This run uses the IHP SG13G2 PDK with a modified .lib file. The gates' delay, capacitance and power values were changed, so the results differ from those of the original IHP SG13G2. The other PDK files (.lef, .gds, wire RC) are unchanged.

$ cat config.mk
export PLATFORM = ihp-sg13g2
export DESIGN_NAME = mem_arbiter
export DESIGN_NICKNAME = d
export VERILOG_FILES = /design/src/rtl/mem_arbiter.sv
export SDC_FILE = /design/constraint.sdc
export NUM_CORES = 1
export LEC_CHECK = 0
export BUFFER_PORTS_ARGS = -buffer_cell sg13g2_buf_2
export CAP_MARGIN = 25
export CORE_MARGIN = 30
export CORE_UTILIZATION = 44
export CTS_CLUSTER_DIAMETER = 30
export DETAILED_ROUTE_END_ITERATION = 6
export GPL_TIMING_DRIVEN = 1
export LIB_FILES = /design/modified/sg13g2_stdcell_typ_1p20V_25C.lib
export PLACE_DENSITY = 0.79
export SYNTH_ARGS = -nofsm -noshare
export SYNTH_HDL_FRONTEND = slang
export SYNTH_SLANG_ARGS = --single-unit
$ cat constraint.sdc
create_clock -name clk_i -period 1.85 [get_ports clk_i]
set_clock_uncertainty 0.05 [all_clocks]
set_input_delay 0.37 -clock clk_i [delete_from_list [all_inputs] [get_ports clk_i]]
set_output_delay 0.37 -clock clk_i [all_outputs]
set_load 0.05 [all_outputs]
$ cat src/rtl/mem_arbiter.sv
// -----------------------------------------------------------------------------
// mem_arbiter
//   Shares one memory port between the instruction-fetch requester and the
//   load/store requester. Data has fixed priority. A starvation guard hands the
//   port to fetch after MAX_WAIT consecutive data grants while fetch waits.
//   Only one transaction is outstanding at a time. The memory side uses a
//   req/ack handshake with variable latency, and each completion is returned
//   as a one-cycle rvalid pulse to the requester that owns it.
//
// Ports
//   clk_i, reset_i          clock (rising edge), async active-high reset
//   if_req_i/if_addr_i      fetch request (word read)
//   if_gnt_o                fetch accepted this cycle (combinational)
//   if_rvalid_o/if_rdata_o  fetch completion pulse and read data
//   d_req_i/d_we_i/d_size_i/d_addr_i/d_wdata_i   load/store request
//   d_gnt_o                 data accepted this cycle (combinational)
//   d_rvalid_o/d_rdata_o    data completion pulse; rdata is 0 for writes
//   mem_req_o..mem_wdata_o  memory request and registered request fields
//   mem_ack_i/mem_rdata_i   memory completion and read data
// -----------------------------------------------------------------------------
module mem_arbiter #(
  parameter int ADDR_W   = 32,
  parameter int DATA_W   = 32,
  parameter int MAX_WAIT = 4
) (
  input  logic              clk_i,
  input  logic              reset_i,
  input  logic              if_req_i,
  input  logic [ADDR_W-1:0] if_addr_i,
  output logic              if_gnt_o,
  output logic              if_rvalid_o,
  output logic [DATA_W-1:0] if_rdata_o,
  input  logic              d_req_i,
  input  logic              d_we_i,
  input  logic [1:0]        d_size_i,
  input  logic [ADDR_W-1:0] d_addr_i,
  input  logic [DATA_W-1:0] d_wdata_i,
  output logic              d_gnt_o,
  output logic              d_rvalid_o,
  output logic [DATA_W-1:0] d_rdata_o,
  output logic              mem_req_o,
  output logic              mem_we_o,
  output logic [1:0]        mem_size_o,
  output logic [ADDR_W-1:0] mem_addr_o,
  output logic [DATA_W-1:0] mem_wdata_o,
  input  logic              mem_ack_i,
  input  logic [DATA_W-1:0] mem_rdata_i
);

  localparam int CNT_W = $clog2(MAX_WAIT + 1);

  typedef enum logic [1:0] {IDLE, BUSY_IF, BUSY_D} state_t;

  state_t              r_state;
  state_t              w_state_nxt;
  logic [CNT_W-1:0]    r_starve;
  logic                w_starve_max;
  logic                w_if_gnt;
  logic                w_d_gnt;
  logic                w_if_done;
  logic                w_d_done;

  logic                r_mem_we;
  logic [1:0]          r_mem_size;
  logic [ADDR_W-1:0]   r_mem_addr;
  logic [DATA_W-1:0]   r_mem_wdata;
  logic                r_if_rvalid;
  logic                r_d_rvalid;
  logic [DATA_W-1:0]   r_if_rdata;
  logic [DATA_W-1:0]   r_d_rdata;

  assign w_starve_max = (r_starve == CNT_W'(MAX_WAIT));
  assign w_if_done    = (r_state == BUSY_IF) && mem_ack_i;
  assign w_d_done     = (r_state == BUSY_D)  && mem_ack_i;

  // Next-state and grant decode. Grants only exist in IDLE, so an ack seen
  // in IDLE falls through the case untouched and is ignored.
  always_comb begin
    // NOTE: every signal written here gets a default first so no path leaves
    // it unassigned, which would otherwise infer a latch.
    w_state_nxt = r_state;
    w_if_gnt    = 1'b0;
    w_d_gnt     = 1'b0;
    case (r_state)
      IDLE: begin
        // Fetch wins only when data is absent or fetch has waited long enough.
        if (if_req_i && (!d_req_i || w_starve_max)) begin
          w_if_gnt    = 1'b1;
          w_state_nxt = BUSY_IF;
        end else if (d_req_i) begin
          w_d_gnt     = 1'b1;
          w_state_nxt = BUSY_D;
        end
      end
      BUSY_IF, BUSY_D: begin
        if (mem_ack_i) w_state_nxt = IDLE;
      end
      default: w_state_nxt = IDLE;
    endcase
  end

  // NOTE: sequential state uses non-blocking assignments so every register
  // samples pre-edge values regardless of statement order.
  always_ff @(posedge clk_i or posedge reset_i) begin
    if (reset_i) r_state <= IDLE;
    else         r_state <= w_state_nxt;
  end

  always_ff @(posedge clk_i or posedge reset_i) begin
    if (reset_i) begin
      r_mem_we    <= 1'b0;
      r_mem_size  <= 2'd0;
      r_mem_addr  <= '0;
      r_mem_wdata <= '0;
      r_starve    <= '0;
      r_if_rvalid <= 1'b0;
      r_d_rvalid  <= 1'b0;
      r_if_rdata  <= '0;
      r_d_rdata   <= '0;
    end else begin
      if (w_if_gnt) begin
        r_mem_we    <= 1'b0;
        r_mem_size  <= 2'd2;
        r_mem_addr  <= if_addr_i;
        r_mem_wdata <= '0;
        r_starve    <= '0;
      end else if (w_d_gnt) begin
        r_mem_we    <= d_we_i;
        r_mem_size  <= d_size_i;
        r_mem_addr  <= d_addr_i;
        r_mem_wdata <= d_wdata_i;
        // Count data grants that bypassed a waiting fetch; saturate at the
        // limit, restart when fetch was not waiting.
        if (!if_req_i)          r_starve <= '0;
        else if (!w_starve_max) r_starve <= r_starve + 1'b1;
      end

      r_if_rvalid <= w_if_done;
      r_d_rvalid  <= w_d_done;
      if (w_if_done) r_if_rdata <= mem_rdata_i;
      if (w_d_done)  r_d_rdata  <= r_mem_we ? '0 : mem_rdata_i;
    end
  end

  assign if_gnt_o    = w_if_gnt;
  assign d_gnt_o     = w_d_gnt;
  assign if_rvalid_o = r_if_rvalid;
  assign d_rvalid_o  = r_d_rvalid;
  assign if_rdata_o  = r_if_rdata;
  assign d_rdata_o   = r_d_rdata;
  assign mem_req_o   = (r_state != IDLE);
  assign mem_we_o    = r_mem_we;
  assign mem_size_o  = r_mem_size;
  assign mem_addr_o  = r_mem_addr;
  assign mem_wdata_o = r_mem_wdata;

endmodule
$ cat ihp-sg13g2_excerpts/config.mk
# From ihp-sg13g2/config.mk (excerpt)
# The design's config.mk overrides what is set with ?=.
export DONT_USE_CELLS += \
sg13g2_lgcp_1 \
sg13g2_sighold \
sg13g2_slgcp_1 \
sg13g2_dfrbp_2
export CORE_MARGIN ?= 17.5
export PLACE_DENSITY ?= 0.65
export MIN_ROUTING_LAYER    ?= Metal2
export MAX_ROUTING_LAYER    ?= Metal5
$ cat ihp-sg13g2_excerpts/tech.lef
# From ihp-sg13g2/lef/sg13g2_tech.lef (excerpt)
LAYER Metal2
  TYPE ROUTING ;
  DIRECTION VERTICAL ;
  PITCH 0.48 ;
  WIDTH 0.20 ;
END Metal2
LAYER Metal3
  TYPE ROUTING ;
  DIRECTION HORIZONTAL ;
  PITCH 0.42 ;
  WIDTH 0.20 ;
END Metal3
LAYER Metal4
  TYPE ROUTING ;
  DIRECTION VERTICAL ;
  PITCH 0.48 ;
  WIDTH 0.20 ;
END Metal4
LAYER Metal5
  TYPE ROUTING ;
  DIRECTION HORIZONTAL ;
  PITCH 0.42 ;
  WIDTH 0.20 ;
END Metal5
# From ihp-sg13g2/lef/sg13g2_stdcell.lef (excerpt)
SITE CoreSite
  CLASS CORE ;
  SIZE 0.48 BY 3.78 ;
END CoreSite
$ cat ihp-sg13g2_excerpts/setRC.tcl
# From ihp-sg13g2/setRC.tcl (excerpt)
# Resistance in kohm and capacitance in pF, per um of wire. Final timing uses extracted values instead.
set_layer_rc -layer Metal2 -resistance 2.53519E-03 -capacitance 1.69121E-04
set_layer_rc -layer Metal3 -resistance 1.54329E-03 -capacitance 1.82832E-04
set_layer_rc -layer Metal4 -resistance 6.31424E-04 -capacitance 1.66454E-04
set_layer_rc -layer Metal5 -resistance 6.84051E-04 -capacitance 8.57431E-05
set_wire_rc -signal -resistance 2.07259E-03 -capacitance 1.73072E-04
set_wire_rc -clock -resistance 2.48603E-03 -capacitance 1.44812E-04
$ cat ihp-sg13g2_excerpts/modified/cells.lib
/* Modified .lib (not the original IHP SG13G2 values) */
/* An excerpt, not the whole library; the values are the modified ones that the flow read. Cells:
   for some kinds of gate, the type with the most instances after synthesis of the first run. It
   also covers part of the worst setup path after layout of the first run. Delay tables are given
   for some arcs of that path, cut to the rows and columns near its slews and loads. The other
   tables are samples, cut to their first index points. Other cells, attributes and tables are
   omitted. */
/* /design/modified/sg13g2_stdcell_typ_1p20V_25C.lib (modified) */
library (sg13g2_stdcell_typ_1p20V_25C) {
  delay_model : table_lookup;
  capacitive_load_unit (1,pf);
  leakage_power_unit : "1pW";
  time_unit : "1ns";
  voltage_unit : "1V";
  nom_voltage : 1.2;
  power_lut_template (POWER_7x7ds1) {
    variable_1 : input_transition_time;
    variable_2 : total_output_net_capacitance;
  }
  lu_table_template (TIMING_DELAY_7x7ds1) {
    variable_1 : input_net_transition;
    variable_2 : total_output_net_capacitance;
  }
  power_lut_template (passive_POWER_7x1ds1) {
    variable_1 : input_transition_time;
  }
  cell (sg13g2_a221oi_1) {
    area : 14.5152;
    cell_leakage_power : 131.02;
    pin (Y) {
      direction : "output";
      function : "!((A1*A2)+(B1*B2)+C1)";
      timing () {
        related_pin : "A1";
        timing_sense : negative_unate;
        timing_type : combinational;
        cell_rise (TIMING_DELAY_7x7ds1) {
          index_1 ("0.0186, 0.0966, 0.174");
          index_2 ("0.001, 0.0234, 0.039");
          values ( \
            "0.064074, 0.18441, 0.266953", \
            "0.0810822, 0.20268, 0.285428", \
            "0.0928866, 0.216452, 0.299375" \
          );
        }
      }
    }
    pin (A1) {
      direction : "input";
      capacitance : 0.00290722;
    }
    pin (A2) {
      direction : "input";
      capacitance : 0.00294242;
    }
    pin (B1) {
      direction : "input";
      capacitance : 0.00286604;
    }
    pin (B2) {
      direction : "input";
      capacitance : 0.00296018;
    }
    pin (C1) {
      direction : "input";
      capacitance : 0.00279878;
    }
  }
  cell (sg13g2_and3_1) {
    area : 12.7008;
    cell_leakage_power : 83.5973;
    pin (X) {
      direction : "output";
      function : "(A*B*C)";
      timing () {
        related_pin : "A";
        timing_sense : positive_unate;
        timing_type : combinational;
        cell_rise (TIMING_DELAY_7x7ds1) {
          index_1 ("0.0186, 0.0966, 0.174");
          index_2 ("0.001, 0.0234");
          values ( \
            "0.0503442, 0.0926845", \
            "0.068152, 0.110778", \
            "0.0811154, 0.124601" \
          );
        }
      }
    }
    pin (A) {
      direction : "input";
      capacitance : 0.00284001;
    }
    pin (B) {
      direction : "input";
      capacitance : 0.00281614;
    }
    pin (C) {
      direction : "input";
      capacitance : 0.00282518;
    }
  }
  cell (sg13g2_buf_1) {
    area : 7.2576;
    cell_leakage_power : 87.1504;
    pin (X) {
      direction : "output";
      function : "A";
    }
    pin (A) {
      direction : "input";
      capacitance : 0.00262553;
    }
  }
  cell (sg13g2_buf_2) {
    area : 9.072;
    pin (X) {
      direction : "output";
      function : "A";
      timing () {
        related_pin : "A";
        timing_sense : positive_unate;
        timing_type : combinational;
        cell_rise (TIMING_DELAY_7x7ds1) {
          index_1 ("0.0186, 0.0966");
          index_2 ("0.001, 0.0468, 0.078");
          values ( \
            "0.0549469, 0.123678, 0.166568", \
            "0.0916382, 0.161429, 0.204271" \
          );
        }
      }
    }
    pin (A) {
      direction : "input";
      capacitance : 0.00303834;
    }
  }
  cell (sg13g2_dfrbpq_1) {
    area : 48.9888;
    cell_leakage_power : 474.78;
    pin (Q) {
      direction : "output";
      function : "IQ";
      timing () {
        related_pin : "CLK";
        timing_sense : non_unate;
        timing_type : rising_edge;
        cell_rise (TIMING_DELAY_7x7ds1) {
          index_1 ("0.0186, 0.0966");
          index_2 ("0.0234, 0.039, 0.0648");
          values ( \
            "0.115209, 0.137733, 0.175106", \
            "0.135045, 0.15763, 0.194816" \
          );
        }
      }
    }
    pin (CLK) {
      direction : "input";
      capacitance : 0.00307434;
      internal_power () {
        rise_power (passive_POWER_7x1ds1) {
          index_1 ("0.0186, 0.0966");
          values ( \
            "0.0086165, 0.00831519" \
          );
        }
      }
    }
    pin (D) {
      direction : "input";
      capacitance : 0.00157578;
    }
    pin (RESET_B) {
      direction : "input";
      capacitance : 0.00564619;
    }
    ff (IQ,IQN) {
      clear : "RESET_B'";
      clocked_on : "CLK";
      next_state : "D";
    }
  }
  cell (sg13g2_inv_1) {
    area : 5.4432;
    cell_leakage_power : 27.7214;
    pin (Y) {
      direction : "output";
      function : "!(A)";
      timing () {
        related_pin : "A";
        timing_sense : negative_unate;
        timing_type : combinational;
        cell_rise (TIMING_DELAY_7x7ds1) {
          index_1 ("0.174, 0.3294");
          index_2 ("0.001, 0.0234, 0.039");
          values ( \
            "0.0286864, 0.0933974, 0.122517", \
            "0.035641, 0.12359, 0.16032" \
          );
        }
      }
    }
    pin (A) {
      direction : "input";
      capacitance : 0.00295347;
    }
  }
  cell (sg13g2_mux2_1) {
    area : 18.144;
    cell_leakage_power : 105.926;
    pin (X) {
      direction : "output";
      function : "(!S*A0)+(S*A1)";
      timing () {
        related_pin : "A0";
        timing_sense : positive_unate;
        timing_type : combinational;
        cell_rise (TIMING_DELAY_7x7ds1) {
          index_1 ("0.0186, 0.0966");
          index_2 ("0.001, 0.0234");
          values ( \
            "0.0590995, 0.111927", \
            "0.0856657, 0.138743" \
          );
        }
      }
      internal_power () {
        related_pin : "S";
        rise_power (POWER_7x7ds1) {
          index_1 ("0.0186, 0.0966");
          index_2 ("0.001, 0.0234");
          values ( \
            "0.00998445, 0.0104031", \
            "0.00988397, 0.0102814" \
          );
        }
      }
    }
    pin (A0) {
      direction : "input";
      capacitance : 0.00278055;
    }
    pin (A1) {
      direction : "input";
      capacitance : 0.00288461;
    }
    pin (S) {
      direction : "input";
      capacitance : 0.00505031;
    }
  }
  cell (sg13g2_nand2_1) {
    area : 7.2576;
    cell_leakage_power : 62.5591;
    pin (Y) {
      direction : "output";
      function : "!(A*B)";
    }
    pin (A) {
      direction : "input";
      capacitance : 0.00406916;
    }
    pin (B) {
      direction : "input";
      capacitance : 0.00419915;
    }
  }
  cell (sg13g2_nand3b_1) {
    area : 12.7008;
    pin (Y) {
      direction : "output";
      function : "!(!A_N*B*C)";
      timing () {
        related_pin : "A_N";
        timing_sense : positive_unate;
        timing_type : combinational;
        cell_fall (TIMING_DELAY_7x7ds1) {
          index_1 ("0.0186, 0.0966");
          index_2 ("0.0234, 0.039");
          values ( \
            "0.158402, 0.22746", \
            "0.181771, 0.251026" \
          );
        }
      }
    }
    pin (A_N) {
      direction : "input";
      capacitance : 0.00313381;
    }
    pin (B) {
      direction : "input";
      capacitance : 0.00419206;
    }
    pin (C) {
      direction : "input";
      capacitance : 0.00421567;
    }
  }
  cell (sg13g2_nor2_1) {
    area : 7.2576;
    cell_leakage_power : 47.2664;
    pin (Y) {
      direction : "output";
      function : "!(A+B)";
      timing () {
        related_pin : "A";
        timing_sense : negative_unate;
        timing_type : combinational;
        cell_rise (TIMING_DELAY_7x7ds1) {
          index_1 ("0.0186, 0.0966, 0.174");
          index_2 ("0.001, 0.0234, 0.039");
          values ( \
            "0.0218129, 0.0899168, 0.136602", \
            "0.0341175, 0.106101, 0.152943", \
            "0.0408034, 0.120222, 0.167662" \
          );
        }
      }
    }
    pin (A) {
      direction : "input";
      capacitance : 0.00346638;
    }
    pin (B) {
      direction : "input";
      capacitance : 0.00332773;
    }
  }
  cell (sg13g2_o21ai_1) {
    area : 9.072;
    cell_leakage_power : 75.984;
    pin (Y) {
      direction : "output";
      function : "!((A1+A2)*B1)";
      timing () {
        related_pin : "A1";
        timing_sense : negative_unate;
        timing_type : combinational;
        cell_fall (TIMING_DELAY_7x7ds1) {
          index_1 ("0.0186, 0.0966, 0.174");
          index_2 ("0.001, 0.0234");
          values ( \
            "0.0458793, 0.13997", \
            "0.0724801, 0.174789", \
            "0.0889871, 0.204235" \
          );
        }
      }
      internal_power () {
        related_pin : "B1";
        rise_power (POWER_7x7ds1) {
          index_1 ("0.0186, 0.0966, 0.174");
          index_2 ("0.001, 0.0234");
          values ( \
            "0.00101842, 0.00132726", \
            "0.000926194, 0.00118532", \
            "0.00101536, 0.00109833" \
          );
        }
      }
    }
    pin (A1) {
      direction : "input";
      capacitance : 0.00387728;
    }
    pin (A2) {
      direction : "input";
      capacitance : 0.00384169;
    }
    pin (B1) {
      direction : "input";
      capacitance : 0.00369107;
    }
  }
}
# results with the modified .lib
**Cells and area after synthesis of the first run, for the excerpt's cell types**

Instances and area:

| library cell | count | area of all instances (um^2) |
|---|---|---|
| dfrbpq_1 | 138 | 6760.5 |
| inv_1 | 74 | 402.8 |
| o21ai_1 | 73 | 662.3 |
| nand2_1 | 70 | 508.0 |
| nor2_1 | 34 | 246.8 |
| mux2_1 | 33 | 598.8 |
| a221oi_1 | 32 | 464.5 |
| buf_1 | 26 | 188.7 |
| buf_2 | 11 | 99.8 |
| nand3b_1 | 3 | 38.1 |
| and3_1 | 1 | 12.7 |
| types not in the excerpt (9) | 81 | 870.9 |
| all cells | 576 | 10853.7 |

**Cell delays on the worst setup path of the routed design of the first run**

With extracted wires. A load is pins plus wire; the timer also models wire resistance, so a delay can differ from the table's value at that load.

- Path type: register -> output
- Launch clock arrival: 0.3700 ns

Arcs:

| library cell | arc | edge in and out | input wire delay (ns) | slew at the input (ns) | output load (pF) | arc delay (ns) |
|---|---|---|---|---|---|---|
| dfrbpq_1 | CLK to Q | rise to rise | 0.0000 | 0.0242 | 0.0267 | 0.1213 |
| nand2b_2 | A_N to Y | rise to rise | 0.0001 | 0.0594 | 0.0174 | 0.0836 |
| o21ai_1 | A1 to Y | rise to fall | 0.0003 | 0.0384 | 0.0133 | 0.1052 |
| nand3b_1 | A_N to Y | fall to fall | 0.0001 | 0.0930 | 0.0350 | 0.2320 |
| inv_1 | A to Y | fall to rise | 0.0003 | 0.2263 | 0.0123 | 0.0675 |
| buf_2 | A to X | rise to rise | 0.0002 | 0.0553 | 0.0624 | 0.1617 |

- Data arrival time: 1.1442 ns
- Required time: 1.4300 ns
- Slack: 0.2858 ns

# results with the modified .lib
==> flow_summary.json, run 1 <==
{
  "status": "finished with violations",
  "violations": "max-fanout violations",
  "crit_path_start_kind": "flip-flop",
  "firstDrtPassIters": 5,
  "synthTopCellsByCount": "dfrbpq_1 (138), inv_1 (74), o21ai_1 (73)",
  "drv_fanout": 1,
  "totalWireLength_mm": 30.1,
  "synth_area_leaders": "dfrbpq_1 (62%), o21ai_1 (6.1%), mux2_1 (5.5%), nand2_1 (4.7%), a221oi_1 (4.3%)",
  "ys_seq_elements": 138,
  "n_fill_cell": 1192,
  "clk_latency_ns": 0.38,
  "timing.fmax_ghz": 0.639,
  "ys.flop_type": "dfrbpq_1",
  "grt_max_degree": 17,
  "gp_congestion": 0.611,
  "synth_fp_nets": 712,
  "worst_slew_pin_slew_ns": 0.494,
  "grt-ovfl-total": 0,
  "switching_share": 0.394,
  "seqCellArea_um2": 6760,
  "muxShareOfSynthArea": 0.0552,
  "yosysSeqAreaShare": 0.623,
  "dieWidth_um": 217,
  "hold_buffers": 0,
  "hp-class": "primary input to flip-flop",
  "clkPwrFrac": 0.254,
  "area_growth_pct": 39.0,
  "finalSetupTns_ns": 0,
  "first_iter_violations": 308,
  "worst-path-max-fanout": 7,
  "ir_drop_mv": 12.1,
  "p_per_area_nw_per_um2": 747,
  "synth-compound-area-share": 0.107,
  "synth_cells": 576,
  "grt_antenna_before_repair": 0,
  "seqPwrFrac": 0.417,
  "finalCritPeriodShare": 0.845,
  "start_util": 0.448,
  "worstPathArrival_ns": 1.14,
  "clock_sinks": 138,
  "clk_pin_slew_ns": 0.03,
  "coreArea_um2": 24300,
  "rsz0062_at_grt": "false",
  "synth.largest_area_cell": "dfrbpq_1",
  "drv_cap": 0,
  "die_h_um": 217,
  "ctsResizeCount": 0,
  "p_leak_nw": 473,
  "hold_viol": 0,
  "power_switching_mw": 4.44,
  "vias": 5357,
  "synth_simple_gate_area_share": 0.135,
  "drc": 0,
  "drive_gt1_frac": 0.351,
  "slew_headroom": 0.803,
  "timing.final.crit_period_ns": 1.56,
  "worstSetupEndpointType": "output port",
  "layout.nets": 1080,
  "htree_levels": 5,
  "hold_ws_ns": 0.0608,
  "avgSynthCellArea_um2": 18.8,
  "multi_input_area_um2": 3230,
  "crit_type": "flip-flop to output port",
  "tap_cells": 0,
  "grt_usage": 0.0828,
  "grt_pass1_vias": 5566,
  "syn-cell-area_um2": 10900,
  "drt-wirelength-per-cell_um": 31.7,
  "finalSetupViolations": 0,
  "rows": 41,
  "synth_comb_area_leader": "simple AND/OR/NAND/NOR gates",
  "pwr-share-comb": 0.329,
  "drv_slew": 0,
  "grt_pass1_wl_mm": 43.2,
  "cts_made_buffers": 49,
  "die_area_um2": 47100,
  "cts_setup_buffers": 0,
  "ant_nets": 0,
  "ys_types": 20,
  "hpwl_mm": 24.8,
  "ios": 272,
  "ys_warn_count": 1,
  "cts_tree": "built",
  "vias_per_cell": 5.63,
  "cts-root-buf": "buf_8",
  "port_buffers": 271,
  "internal_power_mw": 6.82,
  "diodes": 0,
  "fin_util": 0.622,
  "cp.required_ns": 1.43,
  "yosysMostFrequentCell": "dfrbpq_1",
  "synth_top_area_share": 0.623,
  "clk_path_buf_depth": 3,
  "synth_xor_area_frac": 0
}
[placed cells by master (no fill, tap or decap)]
cell type  count
a21oi_1        3
a221oi_1      32
a22oi_1        1
and2_1         1
and3_1         1
buf_1         86
buf_16        16
buf_2        283
buf_8         33
dfrbpq_1     138
inv_1         73
inv_2          1
mux2_1        33
nand2_1       70
nand2b_1      37
nand2b_2       1
nand3b_1       3
nor2_1        34
nor3_1        33
o21ai_1       73
[path summary, 6_finish.rpt]
path	start	to	slack, ns	cells past startpoint
min in group asynchronous	reset_i	mem_addr_o[4]	0.23	3
worst max-delay path	r_starve[1]	d_gnt_o	0.29	5
worst max register to register	r_starve[1]	mem_addr_o[0]	0.64	7
worst min-delay path	d_size_i[1]	mem_size_o[1]	0.06	3
worst min register to register	mem_size_o[1]	mem_size_o[1]	0.10	2
max in group asynchronous	reset_i	if_rdata_o[7]	1.10	4
[power by group through the flow]
stage / clock, mW / sequential, mW / combinational, mW
3_5_place_dp: 0 / 4.71 / 3.73
2_1_floorplan: 0 / 6.37 / 0.863
5_1_grt: 3.05 / 4.77 / 3.94
6_report: 2.86 / 4.69 / 3.71
3_3_place_gp: 0 / 4.68 / 3.67
4_1_cts: 2.90 / 4.70 / 3.75
[per-stage QoR]
step	setup WS, ns	total power, mW	instance area [um^2]	std cells
5_1_grt	0.172	11.8	15100	952
3_3_place_gp	0.342	8.36	13500	892
6_report	0.286	11.3	15100	952
2_1_floorplan	0.503	7.23	10900	576
4_1_cts	0.250	11.3	15100	952
3_5_place_dp	0.299	8.44	13500	893
[metal layers]
layer | GRT usage | share of wire | vias to the layer above | wire length (um)
Metal5 | 0 | 0 | - | 0
Metal4 | 0.000821 | 0.025 | 0 | 768
Metal3 | 0.137 | 0.45 | 109 | 13700
Metal2 | 0.200 | 0.52 | 2483 | 15700
Metal1 | - | - | 2765 | -
[cells by family after synthesis]
group	count (synthesis)
compound gates	109
buf+inv	116
flops	138
mux	33
simple gates	180
[worst max-delay path, stage by stage (launching register included)]
cell and delay [ns]:
dfrbpq_1 0.12, nand2b_2 0.08, o21ai_1 0.11, nand3b_1 0.23, inv_1 0.07, buf_2 0.16
[flip-flops by register name, summed over array words and instances (netlist names), 2 cells and up]
| register | count |
|---|---|
| mem_wdata_o | 32 |
| mem_size_o | 2 |
| r_state | 2 |
| r_starve | 3 |
| d_rdata_o | 32 |
| if_rdata_o | 32 |
| mem_addr_o | 32 |
[cell type report]
cell class	instances	share of cell area
Sequential cell	138	0.448
Clock buffer	59	0.106
Multi-Input combinational cell	322	0.214
Timing Repair Buffer	359	0.206
Inverter	74	0.0268
No activity file was read; power rests on OpenSTA's default activity.
==> run 2: changes to the inputs <==
Clock period 1.85 ns to 1.4 ns, I/O delays scaled along.
# results with the modified .lib
==> run 2 against run 1 <==
  * The flow still finishes with violations (max-fanout violations)
  * Utilization grew 9.6 points
  * Final area grew 15%
  * Register-to-register slack lost 0.59 ns
  * Global-route usage grew 1.4 points
  * Power grew 37%
  * Count of clock-buffer cells in the layout is the same
  * Clock power grew 34%
  * First-iteration DRC count grew 8.8%
  * Critical path type is now flip-flop to flip-flop
  * Combinational power grew 45%
==> flow_summary.json, run 2 (synthesis gave the netlist of run 1 again) <==
{
  "die_area_um2": 47100,
  "p_leak_nw": 433,
  "pwr-share-comb": 0.348,
  "wl_metal3_mm": 14.7,
  "grt_pass1_vias": 6279,
  "crit_type": "flip-flop to flip-flop",
  "ios": 272,
  "cp.required_ns": 1.67,
  "clk_path_buf_depth": 3,
  "stdcell_count": 1092,
  "vias": 6318,
  "power_switching_mw": 6.12,
  "worst-path-max-fanout": 8,
  "coreArea_um2": 24300,
  "timing.final.crit_period_ns": 1.35,
  "drv_fanout": 1,
  "start_util": 0.448,
  "n_fill_cell": 956,
  "status": "finished with violations",
  "clk_pin_slew_ns": 0.03,
  "clkPwrFrac": 0.248,
  "hpwl_mm": 24.5,
  "timing.fmax_ghz": 0.743,
  "internal_power_mw": 9.35,
  "ant_nets": 0,
  "htree_levels": 5,
  "grt-ovfl-total": 0,
  "cts-root-buf": "buf_8",
  "routed.top_layer": "Metal5",
  "slew_headroom": 0.850,
  "worst_slew_pin_slew_ns": 0.377,
  "crit_path_start_kind": "flip-flop",
  "grt_pass1_wl_mm": 50.9,
  "clk_latency_ns": 0.38,
  "drc": 0,
  "port_buffers": 271,
  "grt_antenna_before_repair": 0,
  "hold_ws_ns": 0.0240,
  "layout_commonest_cell": "buf_2",
  "wl_metal4_mm": 2.12,
  "gp_congestion": 0.615,
  "switching_share": 0.396,
  "diodes": 0,
  "vias_per_cell": 5.79,
  "layout.nets": 1220,
  "rows": 41,
  "violations": "max-fanout violations",
  "mostFrequentLayoutCells": "buf_2 (297), dfrbpq_1 (137), dlygate4sd3_1 (129)",
  "die_h_um": 217,
  "worstSetupEndpointType": "flip-flop",
  "tap_cells": 0,
  "total_power_mw": 15.5,
  "area_growth_pct": 60.5,
  "first_iter_violations": 335,
  "ir_drop_mv": 9.88,
  "dieWidth_um": 217,
  "cts_made_buffers": 49,
  "drv_cap": 0,
  "seqPwrFrac": 0.404,
  "wl_metal2_mm": 18.7,
  "finalCritPeriodShare": 0.962,
  "grt_usage": 0.0973,
  "cts_tree": "built",
  "drt-wirelength-per-cell_um": 32.5,
  "firstDrtPassIters": 5,
  "p_per_area_nw_per_um2": 888,
  "worstPathArrival_ns": 1.61,
  "drive_gt1_frac": 0.332,
  "grt_max_degree": 17,
  "finalSetupViolations": 0,
  "hold_viol": 0,
  "totalWireLength_mm": 35.5,
  "dp_cells": 902,
  "drv_slew": 0,
  "hp-class": "primary input to flip-flop",
  "clock_sinks": 138
}
==> run 2: timing repair <==
action	in CTS	in global routing
hold buffers	129	0
setup buffers	1	1
endpoints found under the setup margin	1	20
pin swaps	1	1
resized for setup	1	9
hold endpoints to repair	122	0
==> run 2: power groups by stage <==
| stage | logic (mW) | registers [mW] | clock network [mW] |
|---|---|---|---|
| final | 5.38 | 6.25 | 3.84 |
| after global routing | 5.70 | 6.34 | 4.07 |
| after CTS | 5.30 | 6.21 | 3.85 |
| after detailed placement | 4.93 | 6.23 | 0 |
| after global placement | 4.88 | 6.18 | 0 |
| after floorplan | 1.14 | 8.41 | 0 |
==> run 2: per-layer routing <==
| metal | track usage | up-vias |
|---|---|---|
| Metal5 | 0 | - |
| Metal1 | - | 3060 |
| Metal4 | 0.00684 | 2 |
| Metal3 | 0.144 | 277 |
| Metal2 | 0.250 | 2979 |
==> run 2: layout make-up <==
cell class / instances / area, um^2 / share of cell area
Clock buffer: 59 / 1590 / 0.0915
Timing Repair Buffer: 499 / 5430 / 0.312
Inverter: 74 / 405 / 0.0232
Sequential cell: 138 / 6760 / 0.388
Multi-Input combinational cell: 322 / 3240 / 0.186
==> run 2: worst paths after layout <==
| kind | from | to | slack [ns] | depth (start not counted) |
|---|---|---|---|---|
| worst max-delay path | r_starve[1] | mem_addr_o[1] | 0.05 | 7 |
| max in group asynchronous | reset_i | mem_addr_o[18] | 0.66 | 5 |
| worst min-delay path | mem_rdata_i[27] | if_rdata_o[27] | 0.02 | 2 |
| min in group asynchronous | reset_i | d_rdata_o[7] | 0.10 | 3 |
| worst max register to register | r_starve[1] | mem_addr_o[1] | 0.05 | 7 |
| worst min register to register | mem_size_o[1] | mem_size_o[1] | 0.10 | 2 |
==> run 2: worst max-delay path, cell delays in order, from the launching register on <==
cell,delay [ns]
dfrbpq_2,0.11
nand2b_2,0.09
o21ai_1,0.09
buf_1,0.21
buf_1,0.24
nor3_1,0.04
a221oi_1,0.07
dlygate4sd3_1,0.39
==> run 2: stage by stage <==
stage	area, um^2	setup TNS (ns)	setup WS, ns	utilization
3_3_place_gp	13700	0	0.170	0.563
3_5_place_dp	13700	0	0.137	0.564
2_1_floorplan	10900	0	0.233	-
6_report	17400	0	0.0536	0.719
5_1_grt	17400	-0.00130	-0.00130	0.719
4_1_cts	17400	0	0.00901	0.717
==> run 3: changes to the inputs <==
Settings changed: SETUP_SLACK_MARGIN from default to 0.4.
# results with the modified .lib
==> run 3 against run 2 <==
  * The flow still finishes with violations (max-fanout violations)
  * Via count grew 8.2%
  * First-iteration DRC count grew 78%
  * Die area is the same
  * Count of clock-buffer cells in the layout is the same
  * Critical path type is now flip-flop to output port
  * Global-route usage grew 0.49 points
==> flow_summary.json, run 3 (synthesis gave the netlist of run 1 again) <==
{
  "status": "finished with violations",
  "violations": "max-fanout violations",
  "htree_levels": 5,
  "drc": 0,
  "p_leak_nw": 425,
  "hold_viol": 0,
  "timing.final.crit_period_ns": 1.30,
  "drive_gt1_frac": 0.363,
  "crit_type": "flip-flop to output port",
  "hp-class": "primary input to flip-flop",
  "mostFrequentLayoutCells": "buf_2 (264), dfrbpq_1 (133), dlygate4sd3_1 (132)",
  "reg2regPathDepth": 13,
  "slowest_delay_ns": 0.14,
  "worst-path-max-fanout": 2,
  "hold_depth": 3,
  "path_delay_family": "buffers and inverters",
  "cts_tree": "built",
  "clk_pin_slew_ns": 0.02,
  "clock_sinks": 138,
  "dieWidth_um": 217,
  "worstPathArrival_ns": 0.97,
  "grt-ovfl-total": 0,
  "finalSetupTns_ns": 0,
  "die_h_um": 217,
  "grt_max_degree": 17,
  "worstHoldStart": "mem_ack_i",
  "timing.fmax_ghz": 0.769,
  "worstSetupPathDepth": 6,
  "finalSetupViolations": 0,
  "hpwl_mm": 23.8,
  "gp_congestion": 0.607,
  "p_per_area_nw_per_um2": 862,
  "layout_commonest_cell": "buf_2",
  "layout.nets": 1239,
  "cp.required_ns": 1.07,
  "firstDrtPassIters": 5,
  "finalCritPeriodShare": 0.929,
  "totalWireLength_mm": 40.7,
  "path_buf_inv": 3,
  "total_power_mw": 15.7,
  "first_iter_violations": 597,
  "clk_path_buf_depth": 3,
  "drt-wirelength-per-cell_um": 36.6,
  "crit_path_start_kind": "flip-flop",
  "cts-root-buf": "buf_8",
  "worst_slew_pin_slew_ns": 0.290,
  "cp_slowest_cell": "o21ai_1",
  "die_area_um2": 47100,
  "ir_drop_mv": 8.07,
  "vias": 6838,
  "r2r-start": "r_starve[0]",
  "vias_per_cell": 6.15,
  "grt_usage": 0.102,
  "diodes": 0,
  "cts_made_buffers": 49,
  "grt_antenna_before_repair": 0,
  "drv_cap": 0,
  "grt_pass1_vias": 6419,
  "ant_nets": 0,
  "area_growth_pct": 68.3,
  "port_buffers": 271,
  "coreArea_um2": 24300,
  "tap_cells": 0,
  "slew_headroom": 0.884,
  "worstSetupEndpointType": "output port",
  "critPathLaunch": "r_starve[1]",
  "rsz0062_at_grt": "true",
  "clk_latency_ns": 0.38,
  "rows": 41,
  "ios": 272,
  "path_cells": "nand2b_2, o21ai_1, nand3b_1, buf_4, inv_8, buf_16",
  "drv_fanout": 1,
  "grt_pass1_wl_mm": 53.7,
  "drv_slew": 0,
  "start_util": 0.448
}
run 3: metal layers:
metal / track usage / routed length (um) / vias up
Metal1: - / - / 3082
Metal2: 0.259 / 20400 / 3285
Metal3: 0.151 / 16500 / 465
Metal4: 0.0110 / 3720 / 6
Metal5: 0 / 17 / -
run 3: layout make-up:
| cell class | instances | area (um^2) |
|---|---|---|
| multi-input combinational | 322 | 3430 |
| sequential | 138 | 6770 |
| clock buffer | 59 | 1590 |
| fill | 827 | 5990 |
| inverter | 74 | 426 |
| timing repair buffer | 518 | 6040 |
run 3: worst min-delay path, delay by kind of cell:
kind	cells	cell delay, ns
and+or+nand+nor	1	0.05
AOI/OAI and AO/OA	1	0.03
buffers and inverters	1	0.07
run 3: through the flow:
| stage | cells | hold slack, ns | setup WS (ns) | util | instance area (um^2) |
|---|---|---|---|---|---|
| 2_1_floorplan | 576 | 0.0905 | 0.299 | - | 10900 |
| 3_3_place_gp | 898 | 0.0985 | 0.135 | 0.561 | 13600 |
| 3_5_place_dp | 898 | 0.0949 | 0.0933 | 0.561 | 13600 |
| 4_1_cts | 1102 | 0.0102 | 0.121 | 0.725 | 17600 |
| 5_1_grt | 1111 | 0.00576 | 0.0628 | 0.753 | 18300 |
| 6_report | 1111 | 0.0225 | 0.0990 | 0.753 | 18300 |
run 3: worst paths after layout:
path	to	slack (ns)
worst max register to register	mem_addr_o[7]	0.16
max in group asynchronous	if_rdata_o[28]	0.48
min in group asynchronous	d_rdata_o[21]	0.39
worst max-delay path	d_gnt_o	0.1
worst min register to register	r_state[1]	0.08
worst min-delay path	r_state[0]	0.02
run 3: power breakdown:
part / switching, mW / total [mW] / internal [mW]
clock: 1.63 / 3.89 / 2.26
sequential: 0.643 / 6.31 / 5.67
combinational: 4.12 / 5.54 / 1.42
run 3: what timing repair did:
item	CTS	global route
setup buffers	13	9
cloned	0	0
pin swaps	2	2
hold buffers	132	0
gates resized for setup	21	89
setup endpoints to repair	44	96
endpoints found under the hold margin	122	0
